**src/rtl/control_sequencer.sv**
```systemverilog
// Hardwired T-state controller for the DataPath: FETCH0..FETCH3 then T3..T6 per opcode class; Moore strobes.
// Latency FETCH0->FETCH0: ALU/imm 7, MUL/DIV 8, NOP 4 cycles plus memory wait; FETCH2 stalls on mem_ready.
module control_sequencer #(
  parameter int NREG        = 16,
  parameter int MEM_TIMEOUT = 15
) (
  input  logic            Clock,
  input  logic            clear,
  input  logic [31:0]     IR,
  input  logic            mem_ready,
  input  logic            Stop,
  output logic            PCout,
  output logic            Zlowout,
  output logic            Zhighout,
  output logic            HIout,
  output logic            LOout,
  output logic            MDRout,
  output logic            Cout,
  output logic            MARin,
  output logic            PCin,
  output logic            MDRin,
  output logic            IRin,
  output logic            Yin,
  output logic            HIin,
  output logic            LOin,
  output logic            IncPC,
  output logic            Read,
  output logic            Zin_low,
  output logic            Zin_high,
  output logic [NREG-1:0] Rout,
  output logic [NREG-1:0] Rin,
  output logic [3:0]      operation,
  output logic            Run,
  output logic            fault
);

  typedef enum logic [3:0] {
    S_RESET,
    S_FETCH0,
    S_FETCH1,
    S_FETCH2,
    S_FETCH3,
    S_T3,
    S_T4,
    S_T5,
    S_T6,
    S_HALTED,
    S_FAULT
  } state_t;

  localparam logic [4:0] OPC_ADDI = 5'b01000;
  localparam logic [4:0] OPC_ANDI = 5'b01001;
  localparam logic [4:0] OPC_ORI  = 5'b01010;
  localparam logic [4:0] OPC_MUL  = 5'b01111;
  localparam logic [4:0] OPC_DIV  = 5'b10000;
  localparam logic [4:0] OPC_NEG  = 5'b10001;
  localparam logic [4:0] OPC_NOT  = 5'b10010;
  localparam logic [4:0] OPC_HALT = 5'b11011;

  localparam logic [3:0] ALU_ADD = 4'b0000;
  localparam logic [3:0] ALU_AND = 4'b0010;
  localparam logic [3:0] ALU_OR  = 4'b0011;
  localparam logic [3:0] ALU_MUL = 4'b1000;
  localparam logic [3:0] ALU_DIV = 4'b1001;
  localparam logic [3:0] ALU_NEG = 4'b1010;
  localparam logic [3:0] ALU_NOT = 4'b1011;

  localparam int             CW        = $clog2(MEM_TIMEOUT + 1);
  localparam logic [CW-1:0]  WAIT_LAST = CW'(MEM_TIMEOUT - 1);

  state_t        state;
  logic [CW-1:0] wait_cnt;

  logic [4:0] opcode;
  logic [3:0] ra;
  logic [3:0] rb;
  logic [3:0] rc;
  logic       unused_ir;

  assign opcode    = IR[31:27];
  assign ra        = IR[26:23];
  assign rb        = IR[22:19];
  assign rc        = IR[18:15];
  assign unused_ir = ^IR[14:0];

  logic       is_alu3;
  logic       is_imm;
  logic       is_unary;
  logic       is_muldiv;
  logic       is_halt;
  logic       is_exec;
  logic [3:0] alu_op;

  always_comb begin
    is_alu3   = (opcode[4:3] == 2'b00);
    is_imm    = (opcode == OPC_ADDI) || (opcode == OPC_ANDI) || (opcode == OPC_ORI);
    is_unary  = (opcode == OPC_NEG) || (opcode == OPC_NOT);
    is_muldiv = (opcode == OPC_MUL) || (opcode == OPC_DIV);
    is_halt   = (opcode == OPC_HALT);
    is_exec   = is_alu3 || is_imm || is_unary || is_muldiv;

    alu_op = ALU_ADD;
    case (opcode)
      OPC_ADDI: alu_op = ALU_ADD;
      OPC_ANDI: alu_op = ALU_AND;
      OPC_ORI:  alu_op = ALU_OR;
      OPC_MUL:  alu_op = ALU_MUL;
      OPC_DIV:  alu_op = ALU_DIV;
      OPC_NEG:  alu_op = ALU_NEG;
      OPC_NOT:  alu_op = ALU_NOT;
      default:  if (is_alu3) alu_op = {1'b0, opcode[2:0]};
    endcase
  end

  function automatic logic [NREG-1:0] reg_sel(input logic [3:0] idx);
    logic [NREG-1:0] sel;
    sel      = '0;
    sel[idx] = 1'b1;
    return sel;
  endfunction

  // Instruction boundary: the only point where Stop is honoured.
  state_t end_state;
  assign end_state = Stop ? S_HALTED : S_FETCH0;

  always_ff @(posedge Clock or negedge clear) begin
    if (!clear) begin
      state    <= S_RESET;
      wait_cnt <= '0;
    end else begin
      case (state)
        S_RESET:  state <= S_FETCH0;
        S_FETCH0: state <= S_FETCH1;
        S_FETCH1: begin
          state    <= S_FETCH2;
          wait_cnt <= '0;
        end
        S_FETCH2: begin
          if (mem_ready) begin
            state <= S_FETCH3;
          end else begin
            wait_cnt <= wait_cnt + CW'(1);
            if (wait_cnt == WAIT_LAST) state <= S_FAULT;
          end
        end
        S_FETCH3: begin
          if (is_halt)      state <= S_HALTED;
          else if (is_exec) state <= S_T3;
          else              state <= end_state;
        end
        S_T3:     state <= S_T4;
        S_T4:     state <= S_T5;
        S_T5:     state <= is_muldiv ? S_T6 : end_state;
        S_T6:     state <= end_state;
        S_HALTED: state <= S_HALTED;
        S_FAULT:  state <= S_FAULT;
        default:  state <= S_RESET;
      endcase
    end
  end

  always_comb begin
    PCout     = 1'b0;
    Zlowout   = 1'b0;
    Zhighout  = 1'b0;
    HIout     = 1'b0;
    LOout     = 1'b0;
    MDRout    = 1'b0;
    Cout      = 1'b0;
    MARin     = 1'b0;
    PCin      = 1'b0;
    MDRin     = 1'b0;
    IRin      = 1'b0;
    Yin       = 1'b0;
    HIin      = 1'b0;
    LOin      = 1'b0;
    IncPC     = 1'b0;
    Read      = 1'b0;
    Zin_low   = 1'b0;
    Zin_high  = 1'b0;
    Rout      = '0;
    Rin       = '0;
    operation = 4'b0000;
    Run       = 1'b0;
    fault     = 1'b0;

    case (state)
      S_FETCH0: begin
        PCout   = 1'b1;
        MARin   = 1'b1;
        IncPC   = 1'b1;
        Zin_low = 1'b1;
      end
      S_FETCH1: begin
        Zlowout = 1'b1;
        PCin    = 1'b1;
      end
      S_FETCH2: begin
        Read  = 1'b1;
        MDRin = 1'b1;
      end
      S_FETCH3: begin
        MDRout = 1'b1;
        IRin   = 1'b1;
      end
      S_T3: begin
        Rout = reg_sel(rb);
        Yin  = 1'b1;
      end
      // Immediates take the B operand from the constant driver instead of a register.
      S_T4: begin
        operation = alu_op;
        Zin_low   = 1'b1;
        Zin_high  = is_muldiv;
        if (is_imm)        Cout = 1'b1;
        else if (is_unary) Rout = reg_sel(rb);
        else               Rout = reg_sel(rc);
      end
      S_T5: begin
        Zlowout = 1'b1;
        if (is_muldiv) LOin = 1'b1;
        else           Rin  = reg_sel(ra);
      end
      S_T6: begin
        Zhighout = 1'b1;
        HIin     = 1'b1;
      end
      default: ;
    endcase

    Run   = (state != S_RESET) && (state != S_HALTED) && (state != S_FAULT);
    fault = (state == S_FAULT);
  end

endmodule
```
**config.mk**
```make
export PLATFORM = ihp-sg13g2
export DESIGN_NAME = control_sequencer
export DESIGN_NICKNAME = d
export VERILOG_FILES = /design/src/rtl/control_sequencer.sv
export SDC_FILE = /design/constraint.sdc
export NUM_CORES = 1
export LEC_CHECK = 0
export BUFFER_PORTS_ARGS = -buffer_cell sg13g2_buf_2
export CAP_MARGIN = 20
export CORE_MARGIN = 20
export CORE_UTILIZATION = 25
export CTS_CLUSTER_SIZE = 6
export DETAILED_ROUTE_END_ITERATION = 6
export GPL_ROUTABILITY_DRIVEN = 0
export SYNTH_ARGS = -nofsm -noshare
export SYNTH_HDL_FRONTEND = slang
export SYNTH_SLANG_ARGS = --single-unit
```
**constraint.sdc**
```tcl
create_clock -name Clock -period 1.05 [get_ports Clock]
set_clock_uncertainty 0.05 [all_clocks]
set_input_delay 0.0525 -clock Clock [delete_from_list [all_inputs] [get_ports Clock]]
set_output_delay 0.0525 -clock Clock [all_outputs]
set_load 0.01 [all_outputs]
```
After elaboration in Yosys (flattened, before gate mapping)

Cells that the tools add are included.

Flip-flop bits (word level): 8
Output and inout port bits: 56
Logic and storage cells: 87

$add $sub $neg: 1
Magnitude comparators: 6
Equal/unequal tests: 23
Muxes and demuxes: 36
Reductions and logical operators: 19

Operators with widths:

| operator                                                          | number |
|---|---|
| two-way mux 16 bit                                                | 4 |
| case mux 4 bit (11 select lines)                                  | 1 |
| two-way mux 4 bit                                                 | 8 |
| case mux 16 bit (2 select lines)                                  | 1 |
| case mux 4 bit (7 select lines)                                   | 1 |
| equality test 5 x 4 -> 1 bit, second input constant               | 4 |
| equality test 5 bit, second input constant                        | 4 |
| equality test 4 x 3 -> 1 bit, second input constant               | 4 |
| equality test 4 bit, second input constant                        | 4 |
| two-way mux 1 bit                                                 | 16 |
| < comparator 4 x 5 -> 1 bit, second input constant                | 3 |
| demux 1 bit (select 4 bit)                                        | 3 |
| greater-or-equal comparator 4 x 1 -> 1 bit, second input constant | 3 |
| equality test 4 x 2 -> 1 bit, second input constant               | 2 |
| inequality test 4 bit, second input constant                      | 2 |
| case mux 4 bit (2 select lines)                                   | 1 |
| logical OR 1 bit                                                  | 7 |
| logical AND 1 bit                                                 | 5 |
| adder 4 x 1 -> 4 bit, second input constant                       | 1 |
| equality test 4 x 1 -> 1 bit, second input constant               | 1 |
| logical NOT 4 bit                                                 | 1 |
| nonzero test 4 bit                                                | 1 |
| OR reduction 2 bit                                                | 2 |
| two-way mux 3 bit                                                 | 1 |
| 5 further kinds                                                   | 5 |

Longest topological paths before layout

Gate-level depths: netlist of run 1.

Depth after elaboration: 9
Gate-level depth with buffers: 6
Gate-level depth less buffers: 5

Worst setup path after synthesis of run 1

OpenSTA, ideal clock, no wires.

Path type: reg-to-reg
From: reg state[0]
To: reg state[0]
Library setup time: 0.128 ns
Arrival: 0.847 ns
Setup slack: 0.025 ns
Stages on the path, launching flop included: 7
Buffers on the path: 1
Period minus slack after synthesis: 1.025 ns
Path through: dfrbpq_1 buf_4 nand2_1 nor3_1 and3_1 nor2_1 o21ai_1

Word-level cells in the longest chain between the ends: 2
Elaborated cells between the ends (all ways): 13

Ends and longest elaborated chain:

| element                                                                          | line | text |
|---|---|---|
| start: declaration                                                               | 71   | `state_t state;` |
| start signal: assignment                                                         | 149  | `else state <= end_state;` |
| start signal: assignment                                                         | 153  | `S_T5: state <= is_muldiv ? S_T6 : end_state;` |
| start signal: assignment                                                         | 154  | `S_T6: state <= end_state;` |
| equality test 4 bit (tied with other cells)                                      | 131  | `case (state)` |
| case mux 4 bit (11 select lines) / inequality test 3 bit (equally long branches) | -    |  |

Several ways; a longest one is shown, not always the timed one.
A chain may end at the register's enable or synchronous reset.

Worst setup path after layout of run 1

From: reg state[1]
To: out Rin[12]

Word-level cells in the longest chain between the ends: 2

Ends and longest elaborated chain:

| element                      | line | text |
|---|---|---|
| equality test 4 x 3 -> 1 bit | 187  | `case (state)` |
| two-way mux 16 bit           | 187  |  |
| end: declaration             | 31   | `output logic [NREG-1:0] Rin,` |

Every way passes these cells.

==> impl_results.rst, run 1 <==
.. list-table::
   :header-rows: 1

   * - Metric
     - Value
   * - Outcome
     - finished with violations
   * - Violations in the final reports
     - negative setup slack
   * - Share of Yosys cell area claimed by the top area cell type
     - between 10% and 20%
   * - Max-fanout violation count
     - 0
   * - Drt via density
     - between 5 and 6
   * - Setup TNS
     - -3900 ps
   * - Number of storage elements in the synthesis netlist
     - 8
   * - Max stage delay on crit path
     - ~200 ps
   * - Number of antenna violations at the first check in global routing
     - 0
   * - Number of global-route vias before repair
     - ~1800
   * - Number of vias after detailed routing
     - 1817
   * - Synthesis-to-layout area growth
     - 47.6%
   * - RSZ-0062 raised after global routing
     - true
   * - Count of port buffers added during placement
     - 74
   * - Wire length of the first global-routing pass
     - about 12000 um
   * - Initial Util
     - approximately 27%
   * - Final net count
     - between 300 and 400
   * - Sequential area share after synthesis
     - 16.7%
   * - Post-synthesis cell type with the largest combined area
     - sg13g2_dfrbpq_1
   * - Cell with the most instances after synthesis
     - sg13g2_nand2_1
   * - Achievable clock frequency
     - around 0.81 GHz
   * - Detailed-route DRC error count
     - 0
   * - Design Power
     - around 2.2 mW
   * - Transition time at the pin with the least slew margin
     - 228 ps
   * - Well Taps
     - 0
   * - Cell Area, Synth
     - approximately 2300 um^2
   * - Post-route worst setup slack
     - -177 ps
   * - Hold-fix buffers at CTS
     - 0
   * - Final setup vio count
     - 37
   * - Number of maximum-capacitance constraint violations
     - 0
   * - Kind of capture point of the worst setup path
     - output port
   * - # H-tree levels
     - 1
   * - Footprint of the flip-flops and latches
     - roughly 400 um^2
   * - Cell Count Post-Placement
     - between 300 and 400
   * - Maximum number of pins on one net before global-route repair
     - 9
   * - Overflow after GRT
     - 0
   * - Slowest cell on the critical path
     - sg13g2_dfrbpq_2
   * - Yosys warning total
     - 1
   * - Post-layout min period
     - between 1000 and 1500 ps
   * - Design area
     - approximately 3500 um^2
   * - Root buffer cell
     - sg13g2_buf_4
   * - Avg Cell Area, Syn
     - roughly 11 um^2
   * - Number of inserted diodes
     - 0
   * - Die outline height
     - approximately 140 um
   * - Register clock-pin slew on the reported worst setup and hold paths
     - roughly 40 ps
   * - Final Hold Viols
     - 0
   * - Sink count of the clock tree
     - 8
   * - Area used by multi-input combinational logic
     - roughly 1900 um^2
   * - Maximum fanout count along the critical path
     - 5
   * - CTS tree
     - done
   * - Kind of path behind the tightest hold check
     - in2reg
   * - Number of buffers created by CTS
     - 3
   * - Share of the clock period used by the worst path after layout
     - 117%
   * - Worst-Skew Late Latency
     - about 160 ps
   * - Number of cells produced by synthesis
     - 223
   * - Routed wire length
     - approximately 8000 um
   * - Overall Global Routing Usage
     - 5.56%
   * - Core area
     - about 9000 um^2
   * - Count of TritonRoute iterations in the first routing pass
     - 4
   * - Horiz. Die Dim
     - about 140 um
   * - Ratio of total power to cell area
     - around 640 nW/um^2
   * - Kind of launch point of the worst setup path
     - flop
   * - Share of layout cells above drive strength 1
     - 44.1%
   * - IO Count
     - 92
   * - DRT iter0 DRCs
     - 95
   * - DIE AREA
     - 18700 um^2
   * - Total buffers and inverters traversed by the critical path
     - 5
   * - Sequence of cells on the critical path
     - buf_8 > buf_8 > nand2_2 > nor2_2 > buf_1 > nand4_1 > buf_2 > nor3_2 > buf_2
   * - Synth top area cells
     - sg13g2_dfrbpq_1, sg13g2_nand2_1, sg13g2_o21ai_1
   * - Avg WL per Cell
     - 23.8 um
   * - Number of pins with negative max-slew slack in the final report
     - 0
   * - Synth cell types
     - 32
   * - Most used standard cells in the synthesized netlist
     - sg13g2_nand2_1, sg13g2_nor2_1, sg13g2_o21ai_1
   * - Cell family with the largest share of critical-path delay
     - buffers and inverters
   * - Number of fill cells
     - around 600
   * - Std-Cell Rows
     - 24
   * - Post-detailed-route count of antenna-violating nets
     - 0
   * - Post-placement worst setup slack
     - -35.1 ps
   * - WP data arrival
     - 1120 ps
   * - Final Util
     - approximately two fifths
   * - Worst VDD drop
     - about 5.9 mV
   * - Half-perimeter wire length after placement
     - ~6500 um
   * - Final Instance Count excl. Fillers
     - between 300 and 400
   * - Leakage power of the design
     - 345 nW
   * - Critical path required time
     - about 950 ps
   * - Post-Route Hold Slack
     - approximately 48 ps
   * - Critical path class
     - reg2out
   * - Longest Clk Path Bufs
     - 2
   * - Instance area after placement
     - 3170 um^2
   * - Top_reg_cell synth
     - sg13g2_dfrbpq_1
   * - Worst slew slack as a fraction of its limit
     - 90.9%
where the power goes:
| part | internal (mW) | switching [mW] | total (mW) |
|---|---|---|---|
| clock | 0.104 | 0.0691 | 0.174 |
| combinational | 0.630 | 0.743 | 1.37 |
| sequential | 0.595 | 0.0867 | 0.681 |
| total | 1.33 | 0.899 | 2.23 |
layout make-up:
cell class | count | area share [%]
multi-input cells | 187 | 54.0
flip-flops and latches | 8 | 11.5
clock buffers | 3 | 1.26
repair buffers | 117 | 30.6
inverters | 14 | 2.26
tie cells | 2 | 0.420
sequential cells by signal, summed over array words and instances (netlist names):
| register | count |
|---|---|
| state | 4 |
| wait_cnt | 4 |
cells by family after synthesis:
logic type / count (synthesis) / share of synthesized area, %
other: 1 / 0.310
buffers and inverters: 27 / 9.14
AO/OA/AOI/OAI: 45 / 18.8
XOR/XNOR: 4 / 2.48
AND/OR/NAND/NOR: 138 / 52.5
flip-flops: 8 / 16.7
metal layers:
layer	vias up	part of all wire, %	wire length (um)	global-route usage, %
Metal5	-	0	0	0
Metal1	978	-	-	-
Metal3	31	41	3260	7.88
Metal2	808	57	4500	15.2
Metal4	0	1.3	106	0
timing repair:
item	CTS	global route
setup buffers	9	1
pin swaps	14	3
resized for setup	29	15
setup endpoints to repair	46	56
gates cloned	0	0
worst paths after layout:
kind / start / endpoint / slack (ps) / cells past startpoint
max: state[1]$_DFFE_PN0P_ / Rin[12] / -180 / 9
min: mem_ready / state[2]$_DFFE_PN0P_ / 50 / 3
max reg2reg: state[1]$_DFFE_PN0P_ / state[3]$_DFFE_PN0P_ / 30 / 8
min reg2reg: wait_cnt[3]$_DFFE_PN0P_ / wait_cnt[3]$_DFFE_PN0P_ / 280 / 2
max in group asynchronous: clear / state[3]$_DFFE_PN0P_ / 830 / 1
min in group asynchronous: clear / state[1]$_DFFE_PN0P_ / 100 / 1
placed cells by master (no fill, tap or decap), drive strengths merged, types with 5 or more instances in the layout:
master  instances
nand4           5
nand2b         10
buf           120
a21oi          10
nor2b           7
nand2          37
nor4            9
o21ai          27
nor2           34
nand3          10
or2             5
inv            14
nor3           13
dfrbpq          8
and2            5
worst min-delay path, stage by stage:
cell and delay, ps:
sg13g2_buf_2 80, sg13g2_nand2_1 40, sg13g2_o21ai_1 50
Note: power is estimated with default switching activity, not from simulation.
==> run 2: changes to the inputs <==
--- a/config.mk
+++ b/config.mk
@@ -7,6 +7,7 @@
 export LEC_CHECK = 0
 export BUFFER_PORTS_ARGS = -buffer_cell sg13g2_buf_2
 export CAP_MARGIN = 20
+export CORE_ASPECT_RATIO = 1.75
 export CORE_MARGIN = 20
 export CORE_UTILIZATION = 25
 export CTS_CLUSTER_SIZE = 6
@@ -15,3 +16,4 @@
 export SYNTH_ARGS = -nofsm -noshare
 export SYNTH_HDL_FRONTEND = slang
 export SYNTH_SLANG_ARGS = --single-unit
+export TNS_END_PERCENT = 1
==> impl_results.rst, run 2 (same netlist as run 1, synthesis figures left out) <==
.. list-table::
   :header-rows: 1

   * - Metric
     - Value
   * - Outcome
     - finished with violations
   * - Violations in the final reports
     - negative setup slack
   * - Area used by multi-input combinational logic
     - ~1800 um^2
   * - Register clock-pin slew on the reported worst setup and hold paths
     - around 40 ps
   * - Horiz. Die Dim
     - around 110 um
   * - Drt via density
     - 5.50
   * - Design area
     - roughly 3500 um^2
   * - Cell Count Post-Placement
     - between 300 and 400
   * - Final Hold Viols
     - 0
   * - Setup TNS
     - -4600 ps
   * - Transition time at the pin with the least slew margin
     - roughly 200 ps
   * - CTS tree
     - done
   * - Final setup vio count
     - slightly above 40
   * - Count of port buffers added during placement
     - 74
   * - Share of layout cells above drive strength 1
     - a little under two fifths
   * - Final net count
     - 382
   * - Wire length of the first global-routing pass
     - 11400 um
   * - Commonest cells after routing, fill and taps aside
     - sg13g2_buf_2, sg13g2_nand2_1, sg13g2_buf_1
   * - Root buffer cell
     - sg13g2_buf_4
   * - Count of TritonRoute iterations in the first routing pass
     - 4
   * - RSZ-0062 raised after global routing
     - true
   * - Achievable clock frequency
     - 0.818 GHz
   * - Maximum number of pins on one net before global-route repair
     - 9
   * - Share of the clock period used by the worst path after layout
     - 116%
   * - Longest Clk Path Bufs
     - 2
   * - Instance area after placement
     - between 3000 and 4000 um^2
   * - Routed wire length
     - around 7800 um
   * - Half-perimeter wire length after placement
     - about 6500 um
   * - Detailed-route DRC error count
     - 0
   * - Worst slew slack as a fraction of its limit
     - approximately 92%
   * - IO Count
     - slightly above 90
   * - Synthesis-to-layout area growth
     - 48.4%
   * - Avg WL per Cell
     - about 23 um
   * - Overall Global Routing Usage
     - about 5.5%
   * - Maximum fanout count along the critical path
     - 5
   * - Number of global-route vias before repair
     - 1749
   * - Post-route worst setup slack
     - -173 ps
   * - Number of fill cells
     - 647
   * - Number of pins with negative max-slew slack in the final report
     - 0
   * - Worst VDD drop
     - ~8.4 mV
   * - Sink count of the clock tree
     - 8
   * - Number of vias after detailed routing
     - 1891
   * - DIE AREA
     - about 19000 um^2
   * - Number of inserted diodes
     - 0
   * - Critical path class
     - reg2out
   * - Die outline height
     - around 170 um
   * - Ratio of total power to cell area
     - around 640 nW/um^2
   * - Core area
     - around 9100 um^2
   * - Std-Cell Rows
     - 33
   * - Most frequent standard cell in the layout excluding fill and tap cells
     - sg13g2_buf_2
   * - Post-placement worst setup slack
     - -26.1 ps
   * - Initial Util
     - between 20% and 30%
   * - Post-layout min period
     - between 1000 and 1500 ps
   * - Leakage power of the design
     - about 360 nW
   * - Kind of capture point of the worst setup path
     - output port
   * - Overflow after GRT
     - 0
   * - DRT iter0 DRCs
     - 97
   * - Post-detailed-route count of antenna-violating nets
     - 0
   * - Critical path required time
     - roughly 950 ps
   * - Kind of launch point of the worst setup path
     - flop
   * - Final Util
     - between 30% and 40%
   * - Kind of path behind the tightest hold check
     - in2reg
   * - Worst-Skew Late Latency
     - about 170 ps
   * - Well Taps
     - 0
   * - Number of antenna violations at the first check in global routing
     - 0
   * - Registers with the most flip-flops
     - state x4, wait_cnt x4
   * - WP data arrival
     - roughly 1100 ps
   * - Footprint of the flip-flops and latches
     - 397 um^2
   * - Number of maximum-capacitance constraint violations
     - 0
   * - Final Instance Count excl. Fillers
     - 344
   * - Number of buffers created by CTS
     - 3
   * - Max-fanout violation count
     - 0
   * - # H-tree levels
     - 1
[run 2: cell types whose count changed in the layout (fill, tap and decap cells not counted), sizes merged]
cell  before  now
buf      120  133
[run 2: power breakdown]
| group | switching, mW | total, mW | internal, mW |
|---|---|---|---|
| Clock | 0.0718 | 0.177 | 0.104 |
| Combinational | 0.748 | 1.38 | 0.629 |
| Sequential | 0.0802 | 0.673 | 0.593 |
[run 2: stage by stage]
step                hold WS (ps)  power, mW
global route                64.6       2.38
finish                      48.7       2.23
floorplan                   93.7       1.39
global placement             203       1.92
CTS                         32.0       2.17
detailed placement           214       1.94
[run 2: layer usage]
layer	up-vias	GRT usage (%)	wire length, um
Metal4	0	0	257
Metal3	55	6.78	2740
Metal2	836	16.4	4770
Metal5	-	0	0
Metal1	1000	-	-
[run 2: worst max-delay path, stage by stage (launching register included)]
cell and delay (ps):
sg13g2_dfrbpq_2 190, sg13g2_nand2b_1 110, sg13g2_buf_1 100, sg13g2_nor2_2 100
sg13g2_nand4_1 150, sg13g2_buf_1 100, sg13g2_nor3_1 90, sg13g2_buf_2 120
[run 2: timing repair]
item	CTS	global route
pin swaps	9	5
gates resized for setup	10	18
setup buffers	2	3
hold buffers	0	0
gates cloned	0	0
endpoints found under the setup margin	45	59
[run 2: cell type report]
| cell class | instances | share of cell area, % |
|---|---|---|
| timing repair buffer | 130 | 33.1 |
| multi-input combinational | 187 | 51.5 |
| clock buffer | 3 | 1.25 |
| inverter | 14 | 2.24 |
| tie | 2 | 0.418 |
| sequential | 8 | 11.4 |
[run 2: worst paths after layout]
check,start,to,slack [ps],cells after the start
worst min register to register,wait_cnt[3]$_DFFE_PN0P_,wait_cnt[3]$_DFFE_PN0P_,280,2
worst min-delay path,mem_ready,state[2]$_DFFE_PN0P_,50,3
worst max-delay path,state[3]$_DFFE_PN0P_,Rin[12],-170,7
worst max register to register,state[2]$_DFFE_PN0P_,wait_cnt[2]$_DFFE_PN0P_,-20,6
max in group asynchronous,clear,wait_cnt[2]$_DFFE_PN0P_,830,1
min in group asynchronous,clear,wait_cnt[3]$_DFFE_PN0P_,100,1
==> run 3: changes to the inputs <==
--- a/config.mk
+++ b/config.mk
@@ -9,7 +9,7 @@
 export CAP_MARGIN = 20
 export CORE_ASPECT_RATIO = 1.75
 export CORE_MARGIN = 20
-export CORE_UTILIZATION = 25
+export CORE_UTILIZATION = 30
 export CTS_CLUSTER_SIZE = 6
 export DETAILED_ROUTE_END_ITERATION = 6
 export GPL_ROUTABILITY_DRIVEN = 0
==> impl_results.rst, run 3 (same netlist as run 1, synthesis figures left out) <==
.. list-table::
   :header-rows: 1

   * - Metric
     - Value
   * - Kind of capture point of the worst setup path
     - output port
   * - Cell Count Post-Placement
     - 340
   * - Horiz. Die Dim
     - 107 um
   * - Number of vias after detailed routing
     - roughly 1900
   * - CTS tree
     - done
   * - Kind of launch point of the worst setup path
     - flop
   * - Std-Cell Rows
     - 30
   * - Overflow after GRT
     - 0
   * - Worst Reg-to-Reg Cells
     - 7
   * - Longest Clk Path Bufs
     - 2
   * - Avg WL per Cell
     - 22.5 um
   * - Count of port buffers added during placement
     - 74
   * - Share of layout cells above drive strength 1
     - around two fifths
   * - Half-perimeter wire length after placement
     - ~6600 um
   * - Final setup vio count
     - 41
   * - Share of total power in sequential cells
     - a little under a third
   * - Most frequent standard cell in the layout excluding fill and tap cells
     - sg13g2_buf_2
   * - Detailed-routing wirelength on Metal2
     - ~5000 um
   * - Violations in the final reports
     - negative setup slack
   * - Sink count of the clock tree
     - 8
   * - Max-fanout violation count
     - 0
   * - Initial Util
     - a little under a third
   * - Drt via density
     - between 5 and 6
   * - Synthesis-to-layout area growth
     - 48.7%
   * - Commonest cells after routing, fill and taps aside
     - sg13g2_buf_2, sg13g2_buf_1, sg13g2_nand2_1
   * - Well Taps
     - 0
   * - Final Instance Count excl. Fillers
     - around 350
   * - Most used cell along the critical path
     - sg13g2_buf_2
   * - End of the worst hold path
     - state[2]$_DFFE_PN0P_
   * - Ratio of total power to cell area
     - between 600 and 700 nW/um^2
   * - Sw frac
     - between 40 and 50%
   * - Number of pins with negative max-slew slack in the final report
     - 0
   * - Overall Global Routing Usage
     - between 6 and 7%
   * - Post-placement worst setup slack
     - -33.5 ps
   * - Critical R2R Capture
     - wait_cnt[3]$_DFFE_PN0P_
   * - Registers with the most flip-flops
     - state x4, wait_cnt x4
   * - IO Count
     - between 90 and 100
   * - Kind of path behind the tightest hold check
     - in2reg
   * - Critical path required time
     - between 900 and 1000 ps
   * - Design Power
     - about 2.2 mW
   * - Root buffer cell
     - sg13g2_buf_4
   * - Register clock-pin slew on the reported worst setup and hold paths
     - approximately 40 ps
   * - Achievable clock frequency
     - a little over 0.8 GHz
   * - Metal4 Routed Length
     - ~210 um
   * - Start point of the worst min-delay path
     - mem_ready
   * - Reg-to-reg critical path startpoint
     - state[2]$_DFFE_PN0P_
   * - Max stage delay on crit path
     - approximately 200 ps
   * - Leakage power of the design
     - ~260 nW
   * - Sum of Metal3 wire segment lengths after detailed routing
     - about 2600 um
   * - Setup slack of the worst register-to-register path
     - roughly 20 ps
   * - Die outline height
     - between 150 and 200 um
   * - Post-layout min period
     - roughly 1200 ps
   * - Count of TritonRoute iterations in the first routing pass
     - 4
   * - Critical path class
     - reg2out
   * - Maximum fanout count along the critical path
     - 5
   * - Outcome
     - finished with violations
   * - DIE AREA
     - around 17000 um^2
   * - Post-route worst setup slack
     - -191 ps
   * - Routed wire length
     - 7810 um
   * - Net load switching power
     - between 0.9 and 1 mW
   * - Share of the clock period used by the worst path after layout
     - 118%
   * - Post-Route Hold Slack
     - ~50 ps
   * - # H-tree levels
     - 1
   * - Core area
     - 7510 um^2
   * - RSZ-0062 raised after global routing
     - true
   * - Number of maximum-capacitance constraint violations
     - 0
   * - DRT iter0 DRCs
     - 127
   * - Worst slew slack as a fraction of its limit
     - between 90% and 100%
   * - Transition time at the pin with the least slew margin
     - 236 ps
   * - Clock network power share
     - under 10%
   * - Hold Path Cell Cnt
     - 3
   * - Final Util
     - roughly 46%
   * - Sequence of cells on the critical path
     - nor2b_2 > nand2_2 > buf_1 > nor4_2 > buf_2 > nand2_1 > o21ai_1 > buf_2
   * - WP data arrival
     - roughly 1100 ps
   * - Worst VDD drop
     - approximately 7.6 mV
   * - Post-detailed-route count of antenna-violating nets
     - 0
   * - Number of global-route vias before repair
     - between 1500 and 2000
   * - Worst-Skew Late Latency
     - roughly 170 ps
   * - Final net count
     - between 300 and 400
   * - Number of buffers created by CTS
     - 3
   * - Number of inserted diodes
     - 0
   * - Number of antenna violations at the first check in global routing
     - 0
   * - Detailed-route DRC error count
     - 0
   * - Final Hold Viols
     - 0
   * - Slowest cell on the critical path
     - sg13g2_dfrbpq_2
   * - Maximum number of pins on one net before global-route repair
     - 9
   * - Gate power share
     - approximately three fifths
   * - Wire length of the first global-routing pass
     - roughly 11000 um
   * - Internal power
     - approximately 1.3 mW
run 3: worst max path at each step:
stage	slack, ps	start	end
after floorplan	30	state[0]$_DFFE_PN0P_	state[0]$_DFFE_PN0P_
after global placement	-20	state[1]$_DFFE_PN0P_	Rout[9]
after detailed placement	-30	state[1]$_DFFE_PN0P_	Rout[4]
after CTS	-200	state[1]$_DFFE_PN0P_	Rout[13]
after global routing	-290	state[2]$_DFFE_PN0P_	Rout[10]
final	-190	state[1]$_DFFE_PN0P_	Rout[10]
run 3: cell type report:
class	count	area, um^2
Sequential cell	8	399
Inverter	14	78.0
Fill cell	532	4030
Tie cell	2	14.5
Timing Repair Buffer	133	1140
Multi-Input combinational cell	187	1800
Clock buffer	3	43.5
run 3: timing repair:
item,CTS,global route
endpoints found under the setup margin,51,59
hold buffers,0,0
pin swaps,9,3
gates resized for setup,22,15
setup buffers,3,1
run 3: metrics by stage:
| stage | cell area (um^2) | setup TNS [ps] |
|---|---|---|
| after floorplan | 2350 | 0 |
| after global placement | 3300 | -252 |
| after detailed placement | 3300 | -337 |
| after CTS | 3430 | -4480 |
| after global routing | 3480 | -8480 |
| final | 3480 | -4220 |
run 3: worst max-delay path: cells and delay by family, from the launching register on:
family	cells	cell delay (ps)
flip-flops	1	200
AND/OR/NAND/NOR	4	350
buffers and inverters	3	350
AO/OA/AOI/OAI	1	70
run 3: routing by layer:
metal   up-vias  global-route usage, %  part of all wire [%]
Metal1     1011                      -                     -
Metal2      835                   19.2                    64
Metal3       45                   7.31                    33
Metal4        2                      0                   2.7
Metal5        -                      0                 0.090
run 3: power groups by stage:
stage | logic (mW) | registers (mW) | clock network [mW]
floorplan | 0.753 | 0.639 | 0
global placement | 1.22 | 0.668 | 0
detailed placement | 1.24 | 0.670 | 0
CTS | 1.31 | 0.677 | 0.184
global route | 1.50 | 0.692 | 0.203
finish | 1.37 | 0.682 | 0.182
